Note: the PDK is modified. The flow below ran on ASAP7 with modified .lib files, in which the cells' delays, pin capacitances and power were randomly rescaled. The results are therefore not those of the original ASAP7. The other PDK files (.lef, .gds, wire RC) are unchanged.

--- src/rtl/alu_pkg.sv ---
// Shared ALU encodings, MIPS opcode/funct constants and the issue slot bundle
// used by the ALU issue stage and its decoder.
package alu_pkg;

    localparam int ALU_W = 32;

    typedef enum logic [2:0] {
        ALU_AND = 3'b000,
        ALU_OR  = 3'b001,
        ALU_XOR = 3'b010,
        ALU_NOR = 3'b011,
        ALU_ADD = 3'b100,
        ALU_SUB = 3'b101,
        ALU_SLT = 3'b110,
        ALU_SLL = 3'b111
    } alu_op_e;

    localparam logic [5:0] OPC_RTYPE = 6'b000000;
    localparam logic [5:0] OPC_BEQ   = 6'b000100;
    localparam logic [5:0] OPC_ADDI  = 6'b001000;
    localparam logic [5:0] OPC_ADDIU = 6'b001001;
    localparam logic [5:0] OPC_SLTI  = 6'b001010;
    localparam logic [5:0] OPC_ANDI  = 6'b001100;
    localparam logic [5:0] OPC_ORI   = 6'b001101;
    localparam logic [5:0] OPC_XORI  = 6'b001110;
    localparam logic [5:0] OPC_LUI   = 6'b001111;
    localparam logic [5:0] OPC_LW    = 6'b100011;
    localparam logic [5:0] OPC_SW    = 6'b101011;

    localparam logic [5:0] FN_SLL  = 6'b000000;
    localparam logic [5:0] FN_ADD  = 6'b100000;
    localparam logic [5:0] FN_ADDU = 6'b100001;
    localparam logic [5:0] FN_SUB  = 6'b100010;
    localparam logic [5:0] FN_SUBU = 6'b100011;
    localparam logic [5:0] FN_AND  = 6'b100100;
    localparam logic [5:0] FN_OR   = 6'b100101;
    localparam logic [5:0] FN_XOR  = 6'b100110;
    localparam logic [5:0] FN_NOR  = 6'b100111;
    localparam logic [5:0] FN_SLT  = 6'b101010;

    typedef enum logic [1:0] {
        A_RS,
        A_SHAMT,
        A_SIXTEEN,
        A_ZERO
    } a_sel_e;

    typedef enum logic [1:0] {
        B_RT,
        B_IMM,
        B_ZERO
    } b_sel_e;

    typedef enum logic {
        EXT_ZERO,
        EXT_SIGN
    } ext_e;

    typedef enum logic [1:0] {
        DST_RD,
        DST_RT,
        DST_NONE
    } dst_sel_e;

    typedef struct packed {
        alu_op_e          op;
        logic [ALU_W-1:0] a;
        logic [ALU_W-1:0] b;
        logic [4:0]       dest;
        logic             wr_en;
        logic             illegal;
    } slot_t;

    function automatic logic [ALU_W-1:0] ext_imm(input logic [15:0] imm,
                                                  input ext_e ext);
        if (ext == EXT_SIGN) begin
            return {{(ALU_W-16){imm[15]}}, imm};
        end
        return {{(ALU_W-16){1'b0}}, imm};
    endfunction

endpackage

--- src/rtl/alu_issue_stage_decode.sv ---
// Combinational MIPS decoder: opcode/funct to ALU op, operand selects,
// immediate extension, destination select and writeback enable.
module alu_decode
    import alu_pkg::*;
(
    input  logic [5:0] opcode_i,
    input  logic [5:0] funct_i,
    output alu_op_e    op_o,
    output a_sel_e     a_sel_o,
    output b_sel_e     b_sel_o,
    output ext_e       ext_o,
    output dst_sel_e   dst_sel_o,
    output logic       wr_en_o,
    output logic       illegal_o
);

    always_comb begin
        op_o      = ALU_ADD;
        a_sel_o   = A_ZERO;
        b_sel_o   = B_ZERO;
        ext_o     = EXT_ZERO;
        dst_sel_o = DST_NONE;
        wr_en_o   = 1'b0;
        illegal_o = 1'b1;

        unique case (opcode_i)
            OPC_RTYPE: begin
                a_sel_o   = A_RS;
                b_sel_o   = B_RT;
                dst_sel_o = DST_RD;
                wr_en_o   = 1'b1;
                illegal_o = 1'b0;
                unique case (funct_i)
                    FN_AND:          op_o = ALU_AND;
                    FN_OR:           op_o = ALU_OR;
                    FN_XOR:          op_o = ALU_XOR;
                    FN_NOR:          op_o = ALU_NOR;
                    FN_ADD, FN_ADDU: op_o = ALU_ADD;
                    FN_SUB, FN_SUBU: op_o = ALU_SUB;
                    FN_SLT:          op_o = ALU_SLT;
                    FN_SLL: begin
                        op_o    = ALU_SLL;
                        a_sel_o = A_SHAMT;
                    end
                    default: begin
                        op_o      = ALU_ADD;
                        a_sel_o   = A_ZERO;
                        b_sel_o   = B_ZERO;
                        dst_sel_o = DST_NONE;
                        wr_en_o   = 1'b0;
                        illegal_o = 1'b1;
                    end
                endcase
            end
            OPC_ADDI, OPC_ADDIU, OPC_LW, OPC_SW, OPC_SLTI: begin
                op_o      = (opcode_i == OPC_SLTI) ? ALU_SLT : ALU_ADD;
                a_sel_o   = A_RS;
                b_sel_o   = B_IMM;
                ext_o     = EXT_SIGN;
                dst_sel_o = DST_RT;
                wr_en_o   = (opcode_i != OPC_SW);
                illegal_o = 1'b0;
            end
            OPC_ANDI, OPC_ORI, OPC_XORI: begin
                unique case (opcode_i)
                    OPC_ANDI: op_o = ALU_AND;
                    OPC_ORI:  op_o = ALU_OR;
                    default:  op_o = ALU_XOR;
                endcase
                a_sel_o   = A_RS;
                b_sel_o   = B_IMM;
                dst_sel_o = DST_RT;
                wr_en_o   = 1'b1;
                illegal_o = 1'b0;
            end
            OPC_BEQ: begin
                op_o      = ALU_SUB;
                a_sel_o   = A_RS;
                b_sel_o   = B_RT;
                dst_sel_o = DST_RT;
                illegal_o = 1'b0;
            end
            OPC_LUI: begin
                // ALU shifts B left by A, so 16 in A places imm in the top half
                op_o      = ALU_SLL;
                a_sel_o   = A_SIXTEEN;
                b_sel_o   = B_IMM;
                dst_sel_o = DST_RT;
                wr_en_o   = 1'b1;
                illegal_o = 1'b0;
            end
            default: begin
                illegal_o = 1'b1;
            end
        endcase
    end

endmodule

--- src/rtl/alu_issue_stage.sv ---
// ID/EX issue stage feeding the ALU through a two-entry skid buffer.
// Define ALU_ISSUE_FWD_EN to enable EX/MEM and MEM/WB operand forwarding.
module alu_issue_stage
    import alu_pkg::*;
#(
    parameter int WIDTH = ALU_W
) (
    input  logic             clk,
    input  logic             rst,
    input  logic             in_valid,
    output logic             in_ready,
    input  logic [5:0]       in_opcode,
    input  logic [5:0]       in_funct,
    input  logic [4:0]       in_rs,
    input  logic [4:0]       in_rt,
    input  logic [4:0]       in_rd,
    input  logic [4:0]       in_shamt,
    input  logic [15:0]      in_imm,
    input  logic [WIDTH-1:0] in_rs_val,
    input  logic [WIDTH-1:0] in_rt_val,
    input  logic             flush,
    input  logic             exm_wr,
    input  logic [4:0]       exm_dest,
    input  logic [WIDTH-1:0] exm_val,
    input  logic             mwb_wr,
    input  logic [4:0]       mwb_dest,
    input  logic [WIDTH-1:0] mwb_val,
    output logic             out_valid,
    input  logic             out_ready,
    output logic [2:0]       out_op,
    output logic [WIDTH-1:0] out_a,
    output logic [WIDTH-1:0] out_b,
    output logic [4:0]       out_dest,
    output logic             out_wr_en,
    output logic             out_illegal
);

    typedef enum logic [1:0] {
        S_EMPTY,
        S_FULL,
        S_SKID
    } state_e;

    alu_op_e  dec_op;
    a_sel_e   dec_a_sel;
    b_sel_e   dec_b_sel;
    ext_e     dec_ext;
    dst_sel_e dec_dst_sel;
    logic     dec_wr_en;
    logic     dec_illegal;

    logic [WIDTH-1:0] rs_val;
    logic [WIDTH-1:0] rt_val;
    slot_t            in_slot;

    state_e state_q, state_d;
    slot_t  out_q, out_d;
    slot_t  skid_q, skid_d;
    logic   in_ready_q;
    logic   accept;
    logic   consume;

    alu_decode u_decode (
        .opcode_i  (in_opcode),
        .funct_i   (in_funct),
        .op_o      (dec_op),
        .a_sel_o   (dec_a_sel),
        .b_sel_o   (dec_b_sel),
        .ext_o     (dec_ext),
        .dst_sel_o (dec_dst_sel),
        .wr_en_o   (dec_wr_en),
        .illegal_o (dec_illegal)
    );

`ifdef ALU_ISSUE_FWD_EN
    // Younger EX/MEM result wins over MEM/WB; r0 is never forwarded
    always_comb begin
        rs_val = in_rs_val;
        if (exm_wr && exm_dest == in_rs && in_rs != 5'd0) begin
            rs_val = exm_val;
        end else if (mwb_wr && mwb_dest == in_rs && in_rs != 5'd0) begin
            rs_val = mwb_val;
        end
    end

    always_comb begin
        rt_val = in_rt_val;
        if (exm_wr && exm_dest == in_rt && in_rt != 5'd0) begin
            rt_val = exm_val;
        end else if (mwb_wr && mwb_dest == in_rt && in_rt != 5'd0) begin
            rt_val = mwb_val;
        end
    end
`else
    logic unused_fwd;

    assign rs_val     = in_rs_val;
    assign rt_val     = in_rt_val;
    assign unused_fwd = ^{exm_wr, exm_dest, exm_val,
                          mwb_wr, mwb_dest, mwb_val};
`endif

    always_comb begin
        in_slot         = '0;
        in_slot.op      = dec_op;
        in_slot.illegal = dec_illegal;

        unique case (dec_a_sel)
            A_RS:      in_slot.a = rs_val;
            A_SHAMT:   in_slot.a = ALU_W'(in_shamt);
            A_SIXTEEN: in_slot.a = ALU_W'(16);
            default:   in_slot.a = '0;
        endcase

        unique case (dec_b_sel)
            B_RT:    in_slot.b = rt_val;
            B_IMM:   in_slot.b = ext_imm(in_imm, dec_ext);
            default: in_slot.b = '0;
        endcase

        unique case (dec_dst_sel)
            DST_RD:  in_slot.dest = in_rd;
            DST_RT:  in_slot.dest = in_rt;
            default: in_slot.dest = 5'd0;
        endcase

        in_slot.wr_en = dec_wr_en && (in_slot.dest != 5'd0);
    end

    assign out_valid = (state_q != S_EMPTY);
    assign in_ready  = in_ready_q;
    assign accept    = in_valid && in_ready_q;
    assign consume   = out_valid && out_ready;

    always_comb begin
        state_d = state_q;
        out_d   = out_q;
        skid_d  = skid_q;

        if (flush) begin
            state_d = S_EMPTY;
        end else begin
            unique case (state_q)
                S_EMPTY: begin
                    if (accept) begin
                        state_d = S_FULL;
                        out_d   = in_slot;
                    end
                end
                S_FULL: begin
                    if (accept && consume) begin
                        out_d = in_slot;
                    end else if (accept) begin
                        state_d = S_SKID;
                        skid_d  = in_slot;
                    end else if (consume) begin
                        state_d = S_EMPTY;
                    end
                end
                S_SKID: begin
                    if (consume) begin
                        state_d = S_FULL;
                        out_d   = skid_q;
                    end
                end
                default: begin
                    state_d = S_EMPTY;
                end
            endcase
        end
    end

    always_ff @(posedge clk) begin
        if (rst) begin
            state_q    <= S_EMPTY;
            out_q      <= '0;
            skid_q     <= '0;
            in_ready_q <= 1'b1;
        end else begin
            state_q    <= state_d;
            out_q      <= out_d;
            skid_q     <= skid_d;
            in_ready_q <= (state_d != S_SKID);
        end
    end

    assign out_op      = out_q.op;
    assign out_a       = out_q.a;
    assign out_b       = out_q.b;
    assign out_dest    = out_q.dest;
    assign out_wr_en   = out_q.wr_en;
    assign out_illegal = out_q.illegal;

endmodule

--- config.mk ---
export PLATFORM = asap7
export DESIGN_NAME = alu_issue_stage
export DESIGN_NICKNAME = d
export VERILOG_FILES = /design/src/rtl/alu_pkg.sv /design/src/rtl/alu_issue_stage_decode.sv /design/src/rtl/alu_issue_stage.sv
export SDC_FILE = /design/constraint.sdc
export NUM_CORES = 1
export LEC_CHECK = 0
export ABC_CLOCK_PERIOD_IN_PS = 270
export BC_NLDM_LIB_FILES = /design/modified/asap7sc7p5t_AO_RVT_FF_nldm_211120.lib /design/modified/asap7sc7p5t_INVBUF_RVT_FF_nldm_220122.lib /design/modified/asap7sc7p5t_OA_RVT_FF_nldm_211120.lib /design/modified/asap7sc7p5t_SIMPLE_RVT_FF_nldm_211120.lib /design/modified/asap7sc7p5t_SEQ_RVT_FF_nldm_220123.lib
export BUFFER_PORTS_ARGS = -buffer_cell BUFx4_ASAP7_75t_R
export CORE_MARGIN = 0.75
export CORE_UTILIZATION = 25
export CORNER = BC
export CTS_BUF_LIST = BUFx16f_ASAP7_75t_R
export CTS_CLUSTER_SIZE = 24
export DETAILED_ROUTE_END_ITERATION = 7
export HOLD_SLACK_MARGIN = 10.0
export SYNTH_ARGS = -nofsm -noshare
export SYNTH_HDL_FRONTEND = slang
export SYNTH_HIERARCHICAL = 1
export SYNTH_MINIMUM_KEEP_SIZE = 0
export SYNTH_SLANG_ARGS = --single-unit
--- constraint.sdc ---
# times in ps, capacitances in fF
create_clock -name clk -period 270 [get_ports clk]
set_input_delay 0 -clock clk [delete_from_list [all_inputs] [get_ports clk]]
set_output_delay 0 -clock clk [all_outputs]
set_load 1 [all_outputs]
--- asap7_excerpts/config.mk ---
# Excerpt of asap7/config.mk
# A value set with ?= is a default, which the design's own settings replace.
export DONT_USE_CELLS          = *x1p*_ASAP7* *xp*_ASAP7*
export DONT_USE_CELLS          += SDF* ICG*
export PLACE_DENSITY ?= 0.60
export MIN_ROUTING_LAYER       ?= M2
export MIN_CLK_ROUTING_LAYER   ?= M4
export MAX_ROUTING_LAYER       ?= M7
--- asap7_excerpts/tech.lef ---
# Excerpt of asap7/lef/asap7_tech_1x_201209.lef
LAYER M1
  TYPE ROUTING ;
  DIRECTION VERTICAL ;
  PITCH 0.036 ;
  WIDTH 0.018 ;
END M1
LAYER M2
  TYPE ROUTING ;
  DIRECTION HORIZONTAL ;
  WIDTH 0.018 ;
  PITCH 0.045 0.036 ;
END M2
LAYER M3
  TYPE ROUTING ;
  DIRECTION VERTICAL ;
  PITCH 0.036 ;
  WIDTH 0.018 ;
END M3
LAYER M4
  TYPE ROUTING ;
  DIRECTION HORIZONTAL ;
  PITCH 0.048 ;
  WIDTH 0.024 ;
END M4
LAYER M5
  TYPE ROUTING ;
  DIRECTION VERTICAL ;
  PITCH 0.048 ;
  WIDTH 0.024 ;
END M5
LAYER M6
  TYPE ROUTING ;
  DIRECTION HORIZONTAL ;
  PITCH 0.064 ;
  WIDTH 0.032 ;
END M6
LAYER M7
  TYPE ROUTING ;
  DIRECTION VERTICAL ;
  PITCH 0.064 ;
  WIDTH 0.032 ;
  TYPE ROUTING ;
  DIRECTION VERTICAL ;
END M7
# Excerpt of asap7/lef/asap7sc7p5t_28_R_1x_220121a.lef
SITE asap7sc7p5t
  CLASS CORE ;
  SIZE 0.054 BY 0.270 ;
END asap7sc7p5t
--- asap7_excerpts/setRC.tcl ---
# Excerpt of asap7/setRC.tcl
# Resistance in kohm and capacitance in fF, per um of wire. Final timing uses extracted values instead.
set_layer_rc -layer M2 -resistance 4.62311E-02 -capacitance 1.84542E-01
set_layer_rc -layer M3 -resistance 3.63251E-02 -capacitance 1.53955E-01
set_layer_rc -layer M4 -resistance 2.03083E-02 -capacitance 1.89434E-01
set_layer_rc -layer M5 -resistance 1.93005E-02 -capacitance 1.71593E-01
set_layer_rc -layer M6 -resistance 1.18619E-02 -capacitance 1.76146E-01
set_layer_rc -layer M7 -resistance 1.25311E-02 -capacitance 1.47030E-01
set_wire_rc -signal -resistance 3.23151E-02 -capacitance 1.73323E-01
set_wire_rc -clock -resistance 5.13971E-02 -capacitance 1.44549E-01
--- asap7_excerpts/modified/cells.lib ---
/* modified .lib: these are not the original PDK's values */
/* Excerpt of the modified library that the flow read. Cells: for some kinds of gate, the type with
   the most total area after synthesis of the first run. Some cells of the worst setup path after
   synthesis of the first run are included. Some of that path's arcs have their delay table, with
   only the index points near the path's slews and loads. Where several tables fit an arc's edges,
   the slowest sets its delay; tables that set no delay on this path are left out. The other tables
   are samples, cut to their first index points. Units and nominal conditions, the same in each
   file, are given once. Everything else is left out. */
/* /design/modified/asap7sc7p5t_AO_RVT_FF_nldm_211120.lib (modified) */
library (asap7sc7p5t_AO_RVT_FF_nldm_211120) {
  delay_model : table_lookup;
  capacitive_load_unit (1,ff);
  leakage_power_unit : "1pW";
  time_unit : "1ps";
  voltage_unit : "1V";
  nom_voltage : 0.77;
  lu_table_template (delay_template_7x7_x1) {
    variable_1 : input_net_transition;
    variable_2 : total_output_net_capacitance;
  }
  power_lut_template (power_template_7x7_x1) {
    variable_1 : input_transition_time;
    variable_2 : total_output_net_capacitance;
  }
  cell (AO21x1_ASAP7_75t_R) {
    area : 0.08748;
    pin (Y) {
      direction : output;
      function : "(A1 * A2) + (B)";
      timing () {
        related_pin : "B";
        timing_sense : positive_unate;
        timing_type : combinational;
        when : "(!A1 * A2)";
        cell_rise (delay_template_7x7_x1) {
          index_1 ("10, 20");
          index_2 ("0.72, 1.44");
          values ( \
            "11.4768, 13.5202", \
            "13.5347, 15.6204" \
          );
        }
      }
    }
    pin (A1) {
      direction : input;
      capacitance : 0.539407;
    }
    pin (A2) {
      direction : input;
      capacitance : 0.551731;
    }
    pin (B) {
      direction : input;
      capacitance : 0.551983;
    }
  }
  cell (AOI211x1_ASAP7_75t_R) {
    area : 0.17496;
    leakage_power () {
      value : 111.661;
    }
    pin (Y) {
      direction : output;
      function : "(!A1 * !B * !C) + (!A2 * !B * !C)";
      internal_power () {
        related_pin : "C";
        when : "(!A1 * !A2 * !B)";
        rise_power (power_template_7x7_x1) {
          index_1 ("5, 10, 20");
          index_2 ("0.72, 1.44, 2.88");
          values ( \
            "0.171896, 0.174894, 0.177594", \
            "0.168062, 0.170098, 0.17288", \
            "0.167293, 0.168193, 0.171366" \
          );
        }
      }
    }
    pin (A1) {
      direction : input;
      capacitance : 0.79672;
    }
    pin (A2) {
      direction : input;
      capacitance : 0.86739;
    }
    pin (B) {
      direction : input;
      capacitance : 0.848314;
    }
    pin (C) {
      direction : input;
      capacitance : 0.921922;
    }
  }
}
/* /design/modified/asap7sc7p5t_INVBUF_RVT_FF_nldm_220122.lib (modified) */
library (asap7sc7p5t_INVBUF_RVT_FF_nldm_211120) {
  lu_table_template (delay_template_7x7_x1) {
    variable_1 : input_net_transition;
    variable_2 : total_output_net_capacitance;
  }
  cell (BUFx2_ASAP7_75t_R) {
    area : 0.0729;
    leakage_power () {
      value : 146.124;
    }
    pin (Y) {
      direction : output;
      function : "A";
      timing () {
        related_pin : "A";
        timing_sense : positive_unate;
        timing_type : combinational;
        cell_rise (delay_template_7x7_x1) {
          index_1 ("5, 10, 20");
          index_2 ("2.88, 5.76");
          values ( \
            "9.69331, 12.318", \
            "10.6764, 13.3027", \
            "12.4161, 15.0358" \
          );
        }
        cell_fall (delay_template_7x7_x1) {
          index_1 ("5, 10, 20, 40");
          index_2 ("2.88, 5.76, 11.52");
          values ( \
            "9.98752, 12.4294, 16.8723", \
            "11.0369, 13.46, 17.9016", \
            "13.0428, 15.4677, 19.8822", \
            "16.1685, 18.6761, 23.1486" \
          );
        }
      }
    }
    pin (A) {
      direction : input;
      capacitance : 0.577042;
    }
  }
  cell (INVx1_ASAP7_75t_R) {
    area : 0.04374;
    leakage_power () {
      value : 45.9888;
    }
    pin (Y) {
      direction : output;
      function : "!A";
      timing () {
        related_pin : "A";
        timing_sense : negative_unate;
        timing_type : combinational;
        cell_rise (delay_template_7x7_x1) {
          index_1 ("5, 10");
          index_2 ("0.72, 1.44");
          values ( \
            "4.11845, 5.68443", \
            "5.29046, 7.01793" \
          );
        }
      }
    }
    pin (A) {
      direction : input;
      capacitance : 0.615344;
    }
  }
}
/* /design/modified/asap7sc7p5t_OA_RVT_FF_nldm_211120.lib (modified) */
library (asap7sc7p5t_OA_RVT_FF_nldm_211120) {
  lu_table_template (delay_template_7x7_x1) {
    variable_1 : input_net_transition;
    variable_2 : total_output_net_capacitance;
  }
  power_lut_template (power_template_7x7_x1) {
    variable_1 : input_transition_time;
    variable_2 : total_output_net_capacitance;
  }
  cell (OA211x2_ASAP7_75t_R) {
    area : 0.11664;
    leakage_power () {
      value : 175.792;
    }
    pin (Y) {
      direction : output;
      function : "(A1 * B * C) + (A2 * B * C)";
      internal_power () {
        related_pin : "C";
        when : "(!A1 * A2 * B)";
        rise_power (power_template_7x7_x1) {
          index_1 ("5, 10");
          index_2 ("1.44, 2.88, 5.76");
          values ( \
            "0.266058, 0.273013, 0.283719", \
            "0.263591, 0.270311, 0.281108" \
          );
        }
      }
    }
    pin (A1) {
      direction : input;
      capacitance : 0.541166;
    }
    pin (A2) {
      direction : input;
      capacitance : 0.570419;
    }
    pin (B) {
      direction : input;
      capacitance : 0.437017;
    }
    pin (C) {
      direction : input;
      capacitance : 0.447261;
    }
  }
  cell (OA21x2_ASAP7_75t_R) {
    area : 0.10206;
    pin (Y) {
      direction : output;
      function : "(A1 * B) + (A2 * B)";
      timing () {
        related_pin : "A2";
        timing_sense : positive_unate;
        timing_type : combinational;
        cell_rise (delay_template_7x7_x1) {
          index_1 ("5, 10");
          index_2 ("1.44, 2.88");
          values ( \
            "15.3664, 17.9312", \
            "16.7585, 19.3229" \
          );
        }
      }
    }
    pin (A1) {
      direction : input;
      capacitance : 0.618357;
    }
    pin (A2) {
      direction : input;
      capacitance : 0.64849;
    }
    pin (B) {
      direction : input;
      capacitance : 0.636321;
    }
  }
}
/* /design/modified/asap7sc7p5t_SIMPLE_RVT_FF_nldm_211120.lib (modified) */
library (asap7sc7p5t_SIMPLE_RVT_FF_nldm_250407) {
  lu_table_template (delay_template_7x7) {
    variable_1 : input_net_transition;
    variable_2 : total_output_net_capacitance;
  }
  cell (AND2x2_ASAP7_75t_R) {
    area : 0.08748;
    cell_leakage_power : 113.323;
    leakage_power () {
      value : 113.323;
    }
    pin (Y) {
      direction : output;
      function : "(A * B)";
    }
    pin (A) {
      direction : input;
      capacitance : 0.378903;
    }
    pin (B) {
      direction : input;
      capacitance : 0.386597;
    }
  }
  cell (AND4x1_ASAP7_75t_R) {
    area : 0.10206;
    pin (Y) {
      direction : output;
      function : "(A * B * C * D)";
      timing () {
        related_pin : "B";
        timing_sense : positive_unate;
        timing_type : combinational;
        cell_rise (delay_template_7x7) {
          index_1 ("5, 10");
          index_2 ("0.72, 1.44");
          values ( \
            "17.8949, 20.4409", \
            "18.6983, 21.2379" \
          );
        }
      }
    }
    pin (A) {
      direction : input;
      capacitance : 0.440585;
    }
    pin (B) {
      direction : input;
      capacitance : 0.411286;
    }
    pin (C) {
      direction : input;
      capacitance : 0.410114;
    }
    pin (D) {
      direction : input;
      capacitance : 0.422138;
    }
  }
  cell (NAND2x1_ASAP7_75t_R) {
    area : 0.08748;
    cell_leakage_power : 165.762;
    leakage_power () {
      value : 165.762;
    }
    pin (Y) {
      direction : output;
      function : "(!A) + (!B)";
      timing () {
        related_pin : "A";
        timing_sense : negative_unate;
        timing_type : combinational;
        cell_rise (delay_template_7x7) {
          index_1 ("5, 10, 20");
          index_2 ("0.72, 1.44, 2.88");
          values ( \
            "4.65296, 5.85432, 8.18958", \
            "5.63639, 6.84492, 9.19608", \
            "7.37658, 8.81454, 11.2584" \
          );
        }
      }
    }
    pin (A) {
      direction : input;
      capacitance : 0.863184;
    }
    pin (B) {
      direction : input;
      capacitance : 0.86444;
    }
  }
  cell (NOR2x1_ASAP7_75t_R) {
    area : 0.08748;
    cell_leakage_power : 69.2681;
    leakage_power () {
      value : 69.2681;
    }
    pin (Y) {
      direction : output;
      function : "(!A * !B)";
      timing () {
        related_pin : "A";
        timing_sense : negative_unate;
        timing_type : combinational;
        cell_rise (delay_template_7x7) {
          index_1 ("5, 10, 20");
          index_2 ("0.72, 1.44");
          values ( \
            "4.53052, 5.7919", \
            "5.3443, 6.64594", \
            "6.39271, 7.94462" \
          );
        }
      }
    }
    pin (A) {
      direction : input;
      capacitance : 0.784397;
    }
    pin (B) {
      direction : input;
      capacitance : 0.795017;
    }
  }
  cell (OR3x1_ASAP7_75t_R) {
    area : 0.08748;
    cell_leakage_power : 118.675;
    leakage_power () {
      value : 118.675;
    }
    pin (Y) {
      direction : output;
      function : "(A) + (B) + (C)";
      timing () {
        related_pin : "C";
        timing_sense : positive_unate;
        timing_type : combinational;
        cell_fall (delay_template_7x7) {
          index_1 ("5, 10, 20");
          index_2 ("0.72, 1.44, 2.88");
          values ( \
            "15.996, 18.0753, 21.5253", \
            "16.7123, 18.7909, 22.24", \
            "18.0915, 20.1605, 23.6113" \
          );
        }
      }
    }
    pin (A) {
      direction : input;
      capacitance : 0.477197;
    }
    pin (B) {
      direction : input;
      capacitance : 0.447627;
    }
    pin (C) {
      direction : input;
      capacitance : 0.471776;
    }
  }
}
/* /design/modified/asap7sc7p5t_SEQ_RVT_FF_nldm_220123.lib (modified) */
library (asap7sc7p5t_SEQ_RVT_FF_nldm_220123) {
  lu_table_template (delay_template_7x7) {
    variable_1 : input_net_transition;
    variable_2 : total_output_net_capacitance;
  }
  power_lut_template (passive_power_template_7x1) {
    variable_1 : input_transition_time;
  }
  cell (DFFHQNx1_ASAP7_75t_R) {
    area : 0.2916;
    leakage_power () {
      value : 265.228;
    }
    pin (QN) {
      direction : output;
      function : "IQN";
      timing () {
        related_pin : "CLK";
        timing_sense : non_unate;
        timing_type : rising_edge;
        cell_rise (delay_template_7x7) {
          index_1 ("5, 10");
          index_2 ("0.72, 1.44, 2.88");
          values ( \
            "22.6158, 24.8478, 28.497", \
            "23.6696, 25.8749, 29.5284" \
          );
        }
      }
    }
    pin (CLK) {
      direction : input;
      capacitance : 0.51679;
      internal_power () {
        when : "(!D * !QN)";
        fall_power (passive_power_template_7x1) {
          index_1 ("5, 10");
          values ( \
            "0.445262, 0.441668" \
          );
        }
      }
    }
    pin (D) {
      direction : input;
      capacitance : 0.615136;
    }
    ff (IQN,IQNN) {
      clocked_on : "CLK";
      next_state : "!D";
    }
  }
}
# results with the modified .lib
# Cells and area after synthesis of the first run, for the excerpt's cell types
[synth_cell_usage]
columns = ["lib_cell", "count", "area_um2"]
rows = [
  ["DFFHQNx1", 151, 44.032],
  ["OA211x2", 125, 14.580],
  ["AOI211x1", 77, 13.472],
  ["OA21x2", 76, 7.757],
  ["INVx1", 167, 7.305],
  ["NAND2x1", 75, 6.561],
  ["BUFx2", 81, 5.905],
  ["OR3x1", 58, 5.074],
  ["AO21x1", 52, 4.549],
  ["AND2x2", 24, 2.100],
  ["NOR2x1", 7, 0.612],
  ["AND4x1", 2, 0.204],
  ["types not in the excerpt (18)", 55, 6.138],
  ["all cells", 950, 118.288],
]

# Slew, load and delay along the worst setup path after synthesis of the first run
# No wires, ideal clock.
[synth_path_start]
path_kind = "input -> register"
port_arrival_ps = 0.0
[synth_arcs]
columns = ["lib_cell", "pins", "edges", "input_transition_ps", "fanout", "load_cap_fF", "arc_delay_ps"]
rows = [
  ["OR3x1", "C -> Y", "fall -> fall", 0.0, 3, 2.34, 19.5],
  ["OR3x1", "C -> Y", "fall -> fall", 13.3, 1, 0.43, 16.3],
  ["OA211x2", "B -> Y", "fall -> fall", 5.8, 2, 0.92, 25.0],
  ["OR3x4", "C -> Y", "fall -> fall", 10.0, 4, 2.53, 28.1],
  ["BUFx2", "A -> Y", "fall -> fall", 11.0, 7, 3.99, 12.2],
  ["INVx1", "A -> Y", "fall -> rise", 8.4, 1, 0.41, 4.2],
  ["AND4x1", "B -> Y", "rise -> rise", 4.4, 1, 0.58, 17.3],
  ["BUFx2", "A -> Y", "rise -> rise", 8.4, 7, 3.85, 11.2],
  ["BUFx2", "A -> Y", "rise -> rise", 9.3, 10, 5.45, 12.9],
  ["AO21x1", "B -> Y", "rise -> rise", 12.2, 2, 1.14, 13.1],
  ["OA211x2", "A2 -> Y", "rise -> rise", 9.9, 1, 0.65, 18.7],
  ["OA21x2", "A2 -> Y", "rise -> rise", 7.9, 1, 0.62, 14.7],
]
[synth_path_end]
arrival_ps = 193.3
required_ps = 259.9
setup_slack_ps = 66.6

# results with the modified .lib
==> results_dict.tcl, run 1 <==
set metrics [dict create \
    synth_nets 1143 \
    clk_latency_ps 38 \
    required_ps 294 \
    multiInputGateArea_um2 59.75 \
    detail_route.wl_per_cell_um 2.175 \
    ctsResizeCount 0 \
    total_power_mw 1.751 \
    grt_pass1_vias 9333 \
    wl_m2_mm 1.240 \
    finalHoldViolCount 0 \
    clockBufferDepth 2 \
    antennaDiodeCount 0 \
    core-area_um2 468.9 \
    syn_inst 950 \
    grt_max_degree 95 \
    pre_cts_slack_ps 49.08 \
    setup.worst_path.end_class "flop" \
    path_max_fanout 94 \
    routed_wl_mm 3.069 \
    timing.final.crit_share 0.7740 \
    crit_type "flop to flop" \
    ctsHtreeMaxLevel 4 \
    hpwl_mm 1.972 \
    seq_area_um2 44.03 \
    async_reset_ff_frac 0 \
    fin_ws_ps 61.03 \
    rows 80 \
    final_common_cell "BUFx4" \
    p_leak_nw 171.0 \
    ant_nets 0 \
    dr.pass1.iters 4 \
    final_cell_mix "187 x BUFx4, 167 x INVx1, 151 x DFFHQNx1" \
    period_needed_ps 209.0 \
    first_iter_violations 191 \
    io_buffers 187 \
    ir_drop_v 0.006511 \
    seq_area_frac_synth 0.3722 \
    cts_root_buf "BUFx16f" \
    die-area_um2 540.7 \
    cts_inserted_buffers 17 \
    routabilityCongestion 0.5131 \
    status "finished, final reports clean" \
    tritoncts "done" \
    cts.sinks 151 \
    synth_warnings 33 \
    pin_count 269 \
    crit_path_start_kind "flop" \
    cts.clk_slew.worst_paths_ps 7 \
    area_growth_pct 32.66 \
    overflow 0 \
    synth.avg_cell_area_um2 0.1245 \
    grt_pass1_wl_mm 4.713 \
    fill_cells 2134 \
    report.final.slew_viol_count 0 \
    dr_wl_m3_mm 1.476 \
    cap_violations 0 \
    hold_path.class "input port to flop" \
    ys_ff_latch 151 \
    fmax_mhz 4785 \
    syn_area_um2 118.3 \
    finalClockSkew_ps 10.62 \
    route.detailed.drc 0 \
    fp.dieH_um 23.25 \
    slew_headroom 0.3353 \
    yosysUniqueCellTypes 30 \
    drive_gt1_frac 0.5020 \
    wl_m4_um 242 \
    power_density_mw_per_mm2 11160 \
    vias 9583 \
    start_util 0.2523 \
    die_w_um 23.25 \
    fin_setup_tns_ps 0 \
    synth_flop_cell "DFFHQNx1" \
    crit_arrival_ps 233 \
    setup_viol 0 \
    rsz0062_at_grt "no" \
    worstMarginPinSlew_ps 212.7 \
    groute.usage.overall 0.07005 \
    final_nets 1431 \
    vias_per_cell 6.792 \
]
-- cells in the mapped netlist (16+ instances only) --
cell      instances  area (um^2)
INVx1           167        7.305
DFFHQNx1        151        44.03
OA211x2         125        14.58
BUFx2            81        5.905
AOI211x1         77        13.47
OA21x2           76        7.757
NAND2x1          75        6.561
OR3x1            58        5.074
AO21x1           52        4.549
AND2x2           24        2.100
AND3x1           16        1.400
-- through the flow --
stage | utilization | instance area [um^2] | hold slack (ps) | std cells
2_1_floorplan | - | 118.3 | 11.28 | 950
3_3_place_gp | 0.2927 | 137.2 | 16.78 | 1229
3_5_place_dp | 0.2927 | 137.2 | 17.00 | 1229
4_1_cts | 0.3323 | 155.8 | 10.12 | 1396
5_1_grt | 0.3347 | 156.9 | 10.10 | 1411
6_report | 0.3347 | 156.9 | 10.87 | 1411
-- routing by layer --
| metal | track usage | share of wire | up-vias |
|---|---|---|---|
| M5 | 0.02006 | 0.036 | 0 |
| M6 | 0 | 0 | 0 |
| M3 | 0.1392 | 0.48 | 477 |
| M1 | - | - | 3837 |
| M2 | 0.1557 | 0.40 | 5135 |
| M7 | 0 | 0 | - |
| M4 | 0.02689 | 0.079 | 134 |
-- power breakdown --
group / internal (mW) / total, mW / switching (mW) / leakage, nW
registers: 0.545 / 0.562 / 0.0168 / 43.5
logic: 0.161 / 0.310 / 0.150 / 115
clock network: 0.431 / 0.879 / 0.448 / 12.0
-- kinds of logic after synthesis --
family	Yosys count	synth area share
flops	151	0.3722
compound gates	343	0.3560
buf+inv	259	0.1228
simple gates	197	0.1490
-- path summary, 6_finish.rpt --
path	to	slack [ps]	from	cells after the start
max	skid_q[73]	61	state_q[1]	5
min	skid_q[43]	11	in_shamt[4]	5
max reg2reg	skid_q[73]	61	state_q[1]	5
min reg2reg	skid_q[10]	29	skid_q[10]	1
-- flip-flops by register name, summed over array words and instances (netlist names) --
name,flops
in_ready,1
out_b,32
skid_q,74
out_op,3
out_dest,5
state_q,2
out_a,32
out_illegal,1
out_wr_en,1
-- layout make-up --
cell class                      instances  share of cell area
Clock buffer                           19             0.03884
Clock inverter                         13             0.01700
Inverter                              169             0.04729
Multi-Input combinational cell        540              0.3807
Sequential cell                       151              0.2806
Tap cell                              160             0.02973
Timing Repair Buffer                  359              0.2058
-- critical path: stages, from the launching register on --
cell and delay (ps):
DFFHQNx1 31, INVx2 12, OR3x1 20, OR3x2 20, BUFx6f 16, OA211x2 49
-- what timing repair did --
item	CTS	global route
setup buffers	0	0
hold buffers	135	15
endpoints found under the hold margin	105	16
(Power assumes the default switching activity.)
==> run 2, diff against run 1 <==
--- a/config.mk
+++ b/config.mk
@@ -5,7 +5,8 @@
 export SDC_FILE = /design/constraint.sdc
 export NUM_CORES = 1
 export LEC_CHECK = 0
-export ABC_CLOCK_PERIOD_IN_PS = 270
+export ABC_AREA = 1
+export ABC_CLOCK_PERIOD_IN_PS = 170
 export BC_NLDM_LIB_FILES = /design/modified/asap7sc7p5t_AO_RVT_FF_nldm_211120.lib /design/modified/asap7sc7p5t_INVBUF_RVT_FF_nldm_220122.lib /design/modified/asap7sc7p5t_OA_RVT_FF_nldm_211120.lib /design/modified/asap7sc7p5t_SIMPLE_RVT_FF_nldm_211120.lib /design/modified/asap7sc7p5t_SEQ_RVT_FF_nldm_220123.lib
 export BUFFER_PORTS_ARGS = -buffer_cell BUFx4_ASAP7_75t_R
 export CORE_MARGIN = 0.75
==> constraint.sdc (replaced) <==
# times in ps, capacitances in fF
create_clock -name clk -period 170 [get_ports clk]
set_input_delay 0 -clock clk [delete_from_list [all_inputs] [get_ports clk]]
set_output_delay 0 -clock clk [all_outputs]
set_load 1 [all_outputs]
# results with the modified .lib
==> results_dict.tcl, run 2 <==
set metrics [dict create \
    vias_per_cell 5.696 \
    async_reset_ff_frac 0 \
    crit_path_start_kind "flop" \
    report.final.slew_viol_count 0 \
    finalInstanceArea_um2 202.4 \
    finalHoldViolCount 0 \
    yosysUniqueCellTypes 25 \
    rows 88 \
    grt_pass1_vias 11250 \
    io_buffers 187 \
    hold_start "in_funct[4]" \
    detail_route.wl_per_cell_um 1.698 \
    synth_area_leader_cell "DFFHQNx1" \
    fill_cells 2628 \
    status "finished, final reports clean" \
    vias 11260 \
    r2r-start "state_q[1]" \
    fp.dieH_um 25.48 \
    drive_gt1_frac 0.4092 \
    syn_inst 1222 \
    period_needed_ps 149.1 \
    grt_pass1_wl_mm 5.363 \
    multiInputGateArea_um2 85.42 \
    r2r-end "out_b[12]" \
    finalClockSkew_ps 8.752 \
    hold_path.class "input port to flop" \
    clockBufferDepth 2 \
    p_leak_nw 222.0 \
    final_nets 1984 \
    synth.most_common_cell "NOR2x1" \
    synth_flop_cell "DFFHQNx1" \
    routed_wl_mm 3.357 \
    synthTopCellsByCount "365 x NOR2x1, 171 x INVx1, 151 x DFFHQNx1, 131 x NAND2x1, 106 x NOR3x1" \
    cts_inserted_buffers 17 \
    first_iter_violations 128 \
    r2r_setup_slack_ps 21 \
    ant_nets 0 \
    dpl_cell_area_um2 166.2 \
    setup.worst_path.end_class "flop" \
    synth_top_cell_area_share 0.3063 \
    r2r_cells 9 \
    start_util 0.2529 \
    overflow 0 \
    die_w_um 25.48 \
    cts_root_buf "BUFx16f" \
    hpwl_mm 2.295 \
    ctsResizeCount 0 \
    slew_headroom 0.7592 \
    synth.area.top_cells "DFFHQNx1 31%, NOR2x1 22%, NOR3x1 12%, NAND2x1 8.0%, OAI21x1 5.4%" \
    routabilityCongestion 0.5226 \
    timing.final.crit_share 0.8769 \
    die-area_um2 649.3 \
    fin_setup_tns_ps 0 \
    path_max_fanout 23 \
    clk_latency_ps 35 \
    crit_arrival_ps 170 \
    cts.repair_timing.setup_buffer_count 0 \
    largest_reg_flops 74 \
    grt_max_degree 44 \
    power_density_mw_per_mm2 14090 \
    groute.usage.overall 0.06522 \
    ys_ff_latch 151 \
    whs_path_depth 9 \
    setup_viol 0 \
    synth_warnings 33 \
    rsz0062_at_grt "no" \
    core-area_um2 568.4 \
    seq_area_um2 44.03 \
    ctsHtreeMaxLevel 4 \
    synth_nets 1415 \
    antennaDiodeCount 0 \
    final_common_cell "BUFx2" \
    ir_drop_v 0.007596 \
    pin_count 269 \
    final_cell_mix "392 x BUFx2, 365 x NOR2x1, 187 x BUFx4" \
    area_growth_pct 40.78 \
    seq_area_frac_synth 0.3063 \
    cts_hold_buffers 319 \
    synth.avg_cell_area_um2 0.1177 \
    crit_type "flop to flop" \
    hold_end "skid_q[71]" \
    required_ps 191 \
    syn_area_um2 143.8 \
    worstMarginPinSlew_ps 77.07 \
    cts.clk_slew.worst_paths_ps 6 \
    tritoncts "done" \
    dr.pass1.iters 2 \
    top_register "skid_q" \
    fmax_mhz 6708 \
    cts.sinks 151 \
    route.detailed.drc 0 \
    cap_violations 0 \
]
## run 2: area by class of cell
class                           count  area share
Multi-Input combinational cell    819      0.4221
Tap cell                          176     0.02536
Sequential cell                   151      0.2175
Inverter                          177     0.03890
Clock inverter                     10    0.007780
Timing Repair Buffer              625      0.2582
Clock buffer                       19     0.03011
## run 2: cell families after synthesis
| kind of cell | count (synthesis) | share of synthesized area |
|---|---|---|
| AND/OR/NAND/NOR | 691 | 0.4936 |
| XOR/XNOR | 1 | 0.001116 |
| adder cells (fa/ha/maj) | 1 | 0.0009127 |
| buffers and inverters | 252 | 0.09958 |
| AO/OA/AOI/OAI | 126 | 0.09857 |
| flip-flops | 151 | 0.3063 |
## run 2: per-stage QoR
| step | setup slack, ps | util | power, mW | hold WS, ps | std cells |
|---|---|---|---|---|---|
| floorplan | 45.83 | - | 1.271 | 4.013 | 1222 |
| global placement | 27.25 | 0.2923 | 1.439 | 16.17 | 1556 |
| detailed placement | 25.93 | 0.2923 | 1.440 | 16.41 | 1556 |
| CTS | 17.47 | 0.3467 | 2.866 | -8.335 | 1904 |
| global route | 8.738 | 0.3561 | 2.974 | 10.39 | 1977 |
| finish | 20.93 | 0.3561 | 2.852 | 11.80 | 1977 |
## run 2: worst max-delay path by stage
stage | startpoint | end
floorplan | in_opcode[0] | out_b[31]
global route | state_q[1] | out_b[12]
finish | state_q[1] | out_b[12]
CTS | state_q[1] | out_b[12]
global placement | in_opcode[0] | out_b[15]
detailed placement | in_opcode[0] | out_b[15]
## run 2: power breakdown
group | internal [mW] | switching, mW
logic | 0.303 | 0.343
clock network | 0.660 | 0.657
registers | 0.873 | 0.0164
## run 2: worst max-delay path, cell delays in order (launching register included)
cell      delay, ps
DFFHQNx1         30
INVx1             9
NAND2x1          12
INVx2            19
BUFx6f           15
OAI21x1          14
BUFx2            10
NOR2x1            4
BUFx2             8
NOR2x1            4
## run 2: layer usage
layer / track usage / routed length (um) / vias up
M1: - / - / 4830
M2: 0.1436 / 1386 / 5927
M3: 0.1316 / 1654 / 401
M4: 0.02400 / 225 / 103
M5: 0.01779 / 90 / 0
M6: 0 / 0 / 0
M7: 0 / 0 / -
==> run 3, diff against run 2 <==
--- a/config.mk
+++ b/config.mk
@@ -9,7 +9,6 @@
 export ABC_CLOCK_PERIOD_IN_PS = 170
 export BC_NLDM_LIB_FILES = /design/modified/asap7sc7p5t_AO_RVT_FF_nldm_211120.lib /design/modified/asap7sc7p5t_INVBUF_RVT_FF_nldm_220122.lib /design/modified/asap7sc7p5t_OA_RVT_FF_nldm_211120.lib /design/modified/asap7sc7p5t_SIMPLE_RVT_FF_nldm_211120.lib /design/modified/asap7sc7p5t_SEQ_RVT_FF_nldm_220123.lib
 export BUFFER_PORTS_ARGS = -buffer_cell BUFx4_ASAP7_75t_R
-export CORE_MARGIN = 0.75
 export CORE_UTILIZATION = 25
 export CORNER = BC
 export CTS_BUF_LIST = BUFx16f_ASAP7_75t_R
# results with the modified .lib
==> results_dict.tcl, run 3 (synthesis gave the netlist of run 2 again) <==
set metrics [dict create \
    wl_m4_um 251 \
    layout.cells.non_filler 2093 \
    violations "negative setup slack" \
    ant_nets 0 \
    holdWs_ps 11.36 \
    total_power_mw 2.977 \
    pin_count 269 \
    die_w_um 25.98 \
    largest_reg_flops 74 \
    timing.final.crit_share 1.002 \
    worstMarginPinSlew_ps 135.9 \
    routed_wl_mm 3.531 \
    cap_violations 0 \
    clk_latency_ps 49 \
    dr.pass1.iters 5 \
    cts_root_buf "BUFx16f" \
    top_register "skid_q" \
    slew_headroom 0.5752 \
    io_buffers 187 \
    path_max_fanout 40 \
    wl_m2_mm 1.452 \
    period_needed_ps 170.4 \
    fp.dieH_um 25.98 \
    crit_path_start_kind "flop" \
    cts.clk_slew.worst_paths_ps 7 \
    pre_cts_slack_ps 16.66 \
    status "complete, but fails checks" \
    p_leak_nw 232.4 \
    tritoncts "done" \
    cts.sinks 151 \
    die-area_um2 675.0 \
    setup_viol 1 \
    crit_arrival_ps 197 \
    vias 11860 \
    start_util 0.2529 \
    power_density_mw_per_mm2 14110 \
    placed_cells 1548 \
    routabilityCongestion 0.5203 \
    grt_pass1_vias 10860 \
    fmax_mhz 5868 \
    grt_pass1_wl_mm 5.282 \
    rows 88 \
    hpwl_mm 2.272 \
    dpl_cell_area_um2 165.4 \
    crit_type "flop to flop" \
    dr_wl_m3_mm 1.724 \
    detail_route.wl_per_cell_um 1.687 \
    fin_setup_tns_ps -0.4033 \
    first_iter_violations 99 \
    utilization 0.3711 \
    clockBufferDepth 2 \
    required_ps 197 \
    finalInstanceArea_um2 210.9 \
    hold_path.class "input port to flop" \
    fill_cells 2580 \
    drive_gt1_frac 0.4439 \
    core-area_um2 568.4 \
    final_common_cell "BUFx2" \
    finalClockSkew_ps 20.11 \
    ir_drop_v 0.006182 \
    final_cell_mix "509 x BUFx2, 365 x NOR2x1, 187 x BUFx4" \
    area_growth_pct 46.70 \
    rsz0062_at_grt "no" \
    vias_per_cell 5.667 \
    ctsHtreeMaxLevel 4 \
    fin_ws_ps -0.4033 \
    overflow 0 \
    groute.usage.overall 0.06188 \
    route.detailed.drc 0 \
    cts_inserted_buffers 17 \
    setup.worst_path.end_class "flop" \
    antennaDiodeCount 0 \
    report.final.slew_viol_count 0 \
    finalHoldViolCount 0 \
    grt_max_degree 62 \
    final_nets 2097 \
]
==> run 3: changes by cell type in the layout (fill, tap and decap cells not counted), moves of 2 or more <==
cell / previous run / this run
INVx2: 8 / 6
CKINVDCx6p67: 2 / 0
BUFx3: 36 / 30
INVx1: 169 / 171
INVx5: 0 / 3
BUFx2: 392 / 509
==> run 3: final cells by class <==
class | instances | area, um^2 | share of cell area
Clock buffer | 20 | 6.415 | 0.03042
Tap cell | 176 | 5.132 | 0.02433
Inverter | 177 | 7.888 | 0.03740
Clock inverter | 12 | 1.516 | 0.007189
Multi-Input combinational cell | 819 | 85.42 | 0.4050
Sequential cell | 151 | 44.03 | 0.2088
Timing Repair Buffer | 738 | 60.51 | 0.2869
==> run 3: per-layer routing <==
layer | global-route usage | vias up | share of wire
M7 | 0 | - | 0
M4 | 0.02373 | 123 | 0.071
M1 | - | 5059 | -
M5 | 0.01779 | 0 | 0.029
M2 | 0.1372 | 6213 | 0.41
M3 | 0.1226 | 465 | 0.49
M6 | 0 | 0 | 0
==> run 3: critical path, stage by stage, from the launching register on <==
cell	delay, ps
DFFHQNx1	29
MAJx2	17
NAND2x1	6
NOR2x2	6
BUFx5	14
OAI21x1	26
NOR2x1	8
==> run 3: worst paths after layout <==
path	endpoint	cells past startpoint	from	slack, ps
setup / recovery	out_b[24]	6	state_q[1]	-0.4
hold / removal	out_b[15]	7	in_imm[15]	11
setup reg to reg	out_b[24]	6	state_q[1]	-0.4
hold reg to reg	skid_q[1]	3	skid_q[1]	27
==> run 3: where the power goes <==
| part | switching (mW) | internal, mW | total, mW |
|---|---|---|---|
| clock | 0.687 | 0.712 | 1.40 |
| combinational | 0.359 | 0.330 | 0.690 |
| sequential | 0.0162 | 0.871 | 0.888 |
| total | 1.06 | 1.91 | 2.98 |
==> run 3: what timing repair did <==
action / CTS / global route
endpoints found under the hold margin: 150 / 96
setup buffers: 0 / 4
gates resized for setup: 0 / 5
endpoints found under the setup margin: 0 / 28
hold buffers: 318 / 191
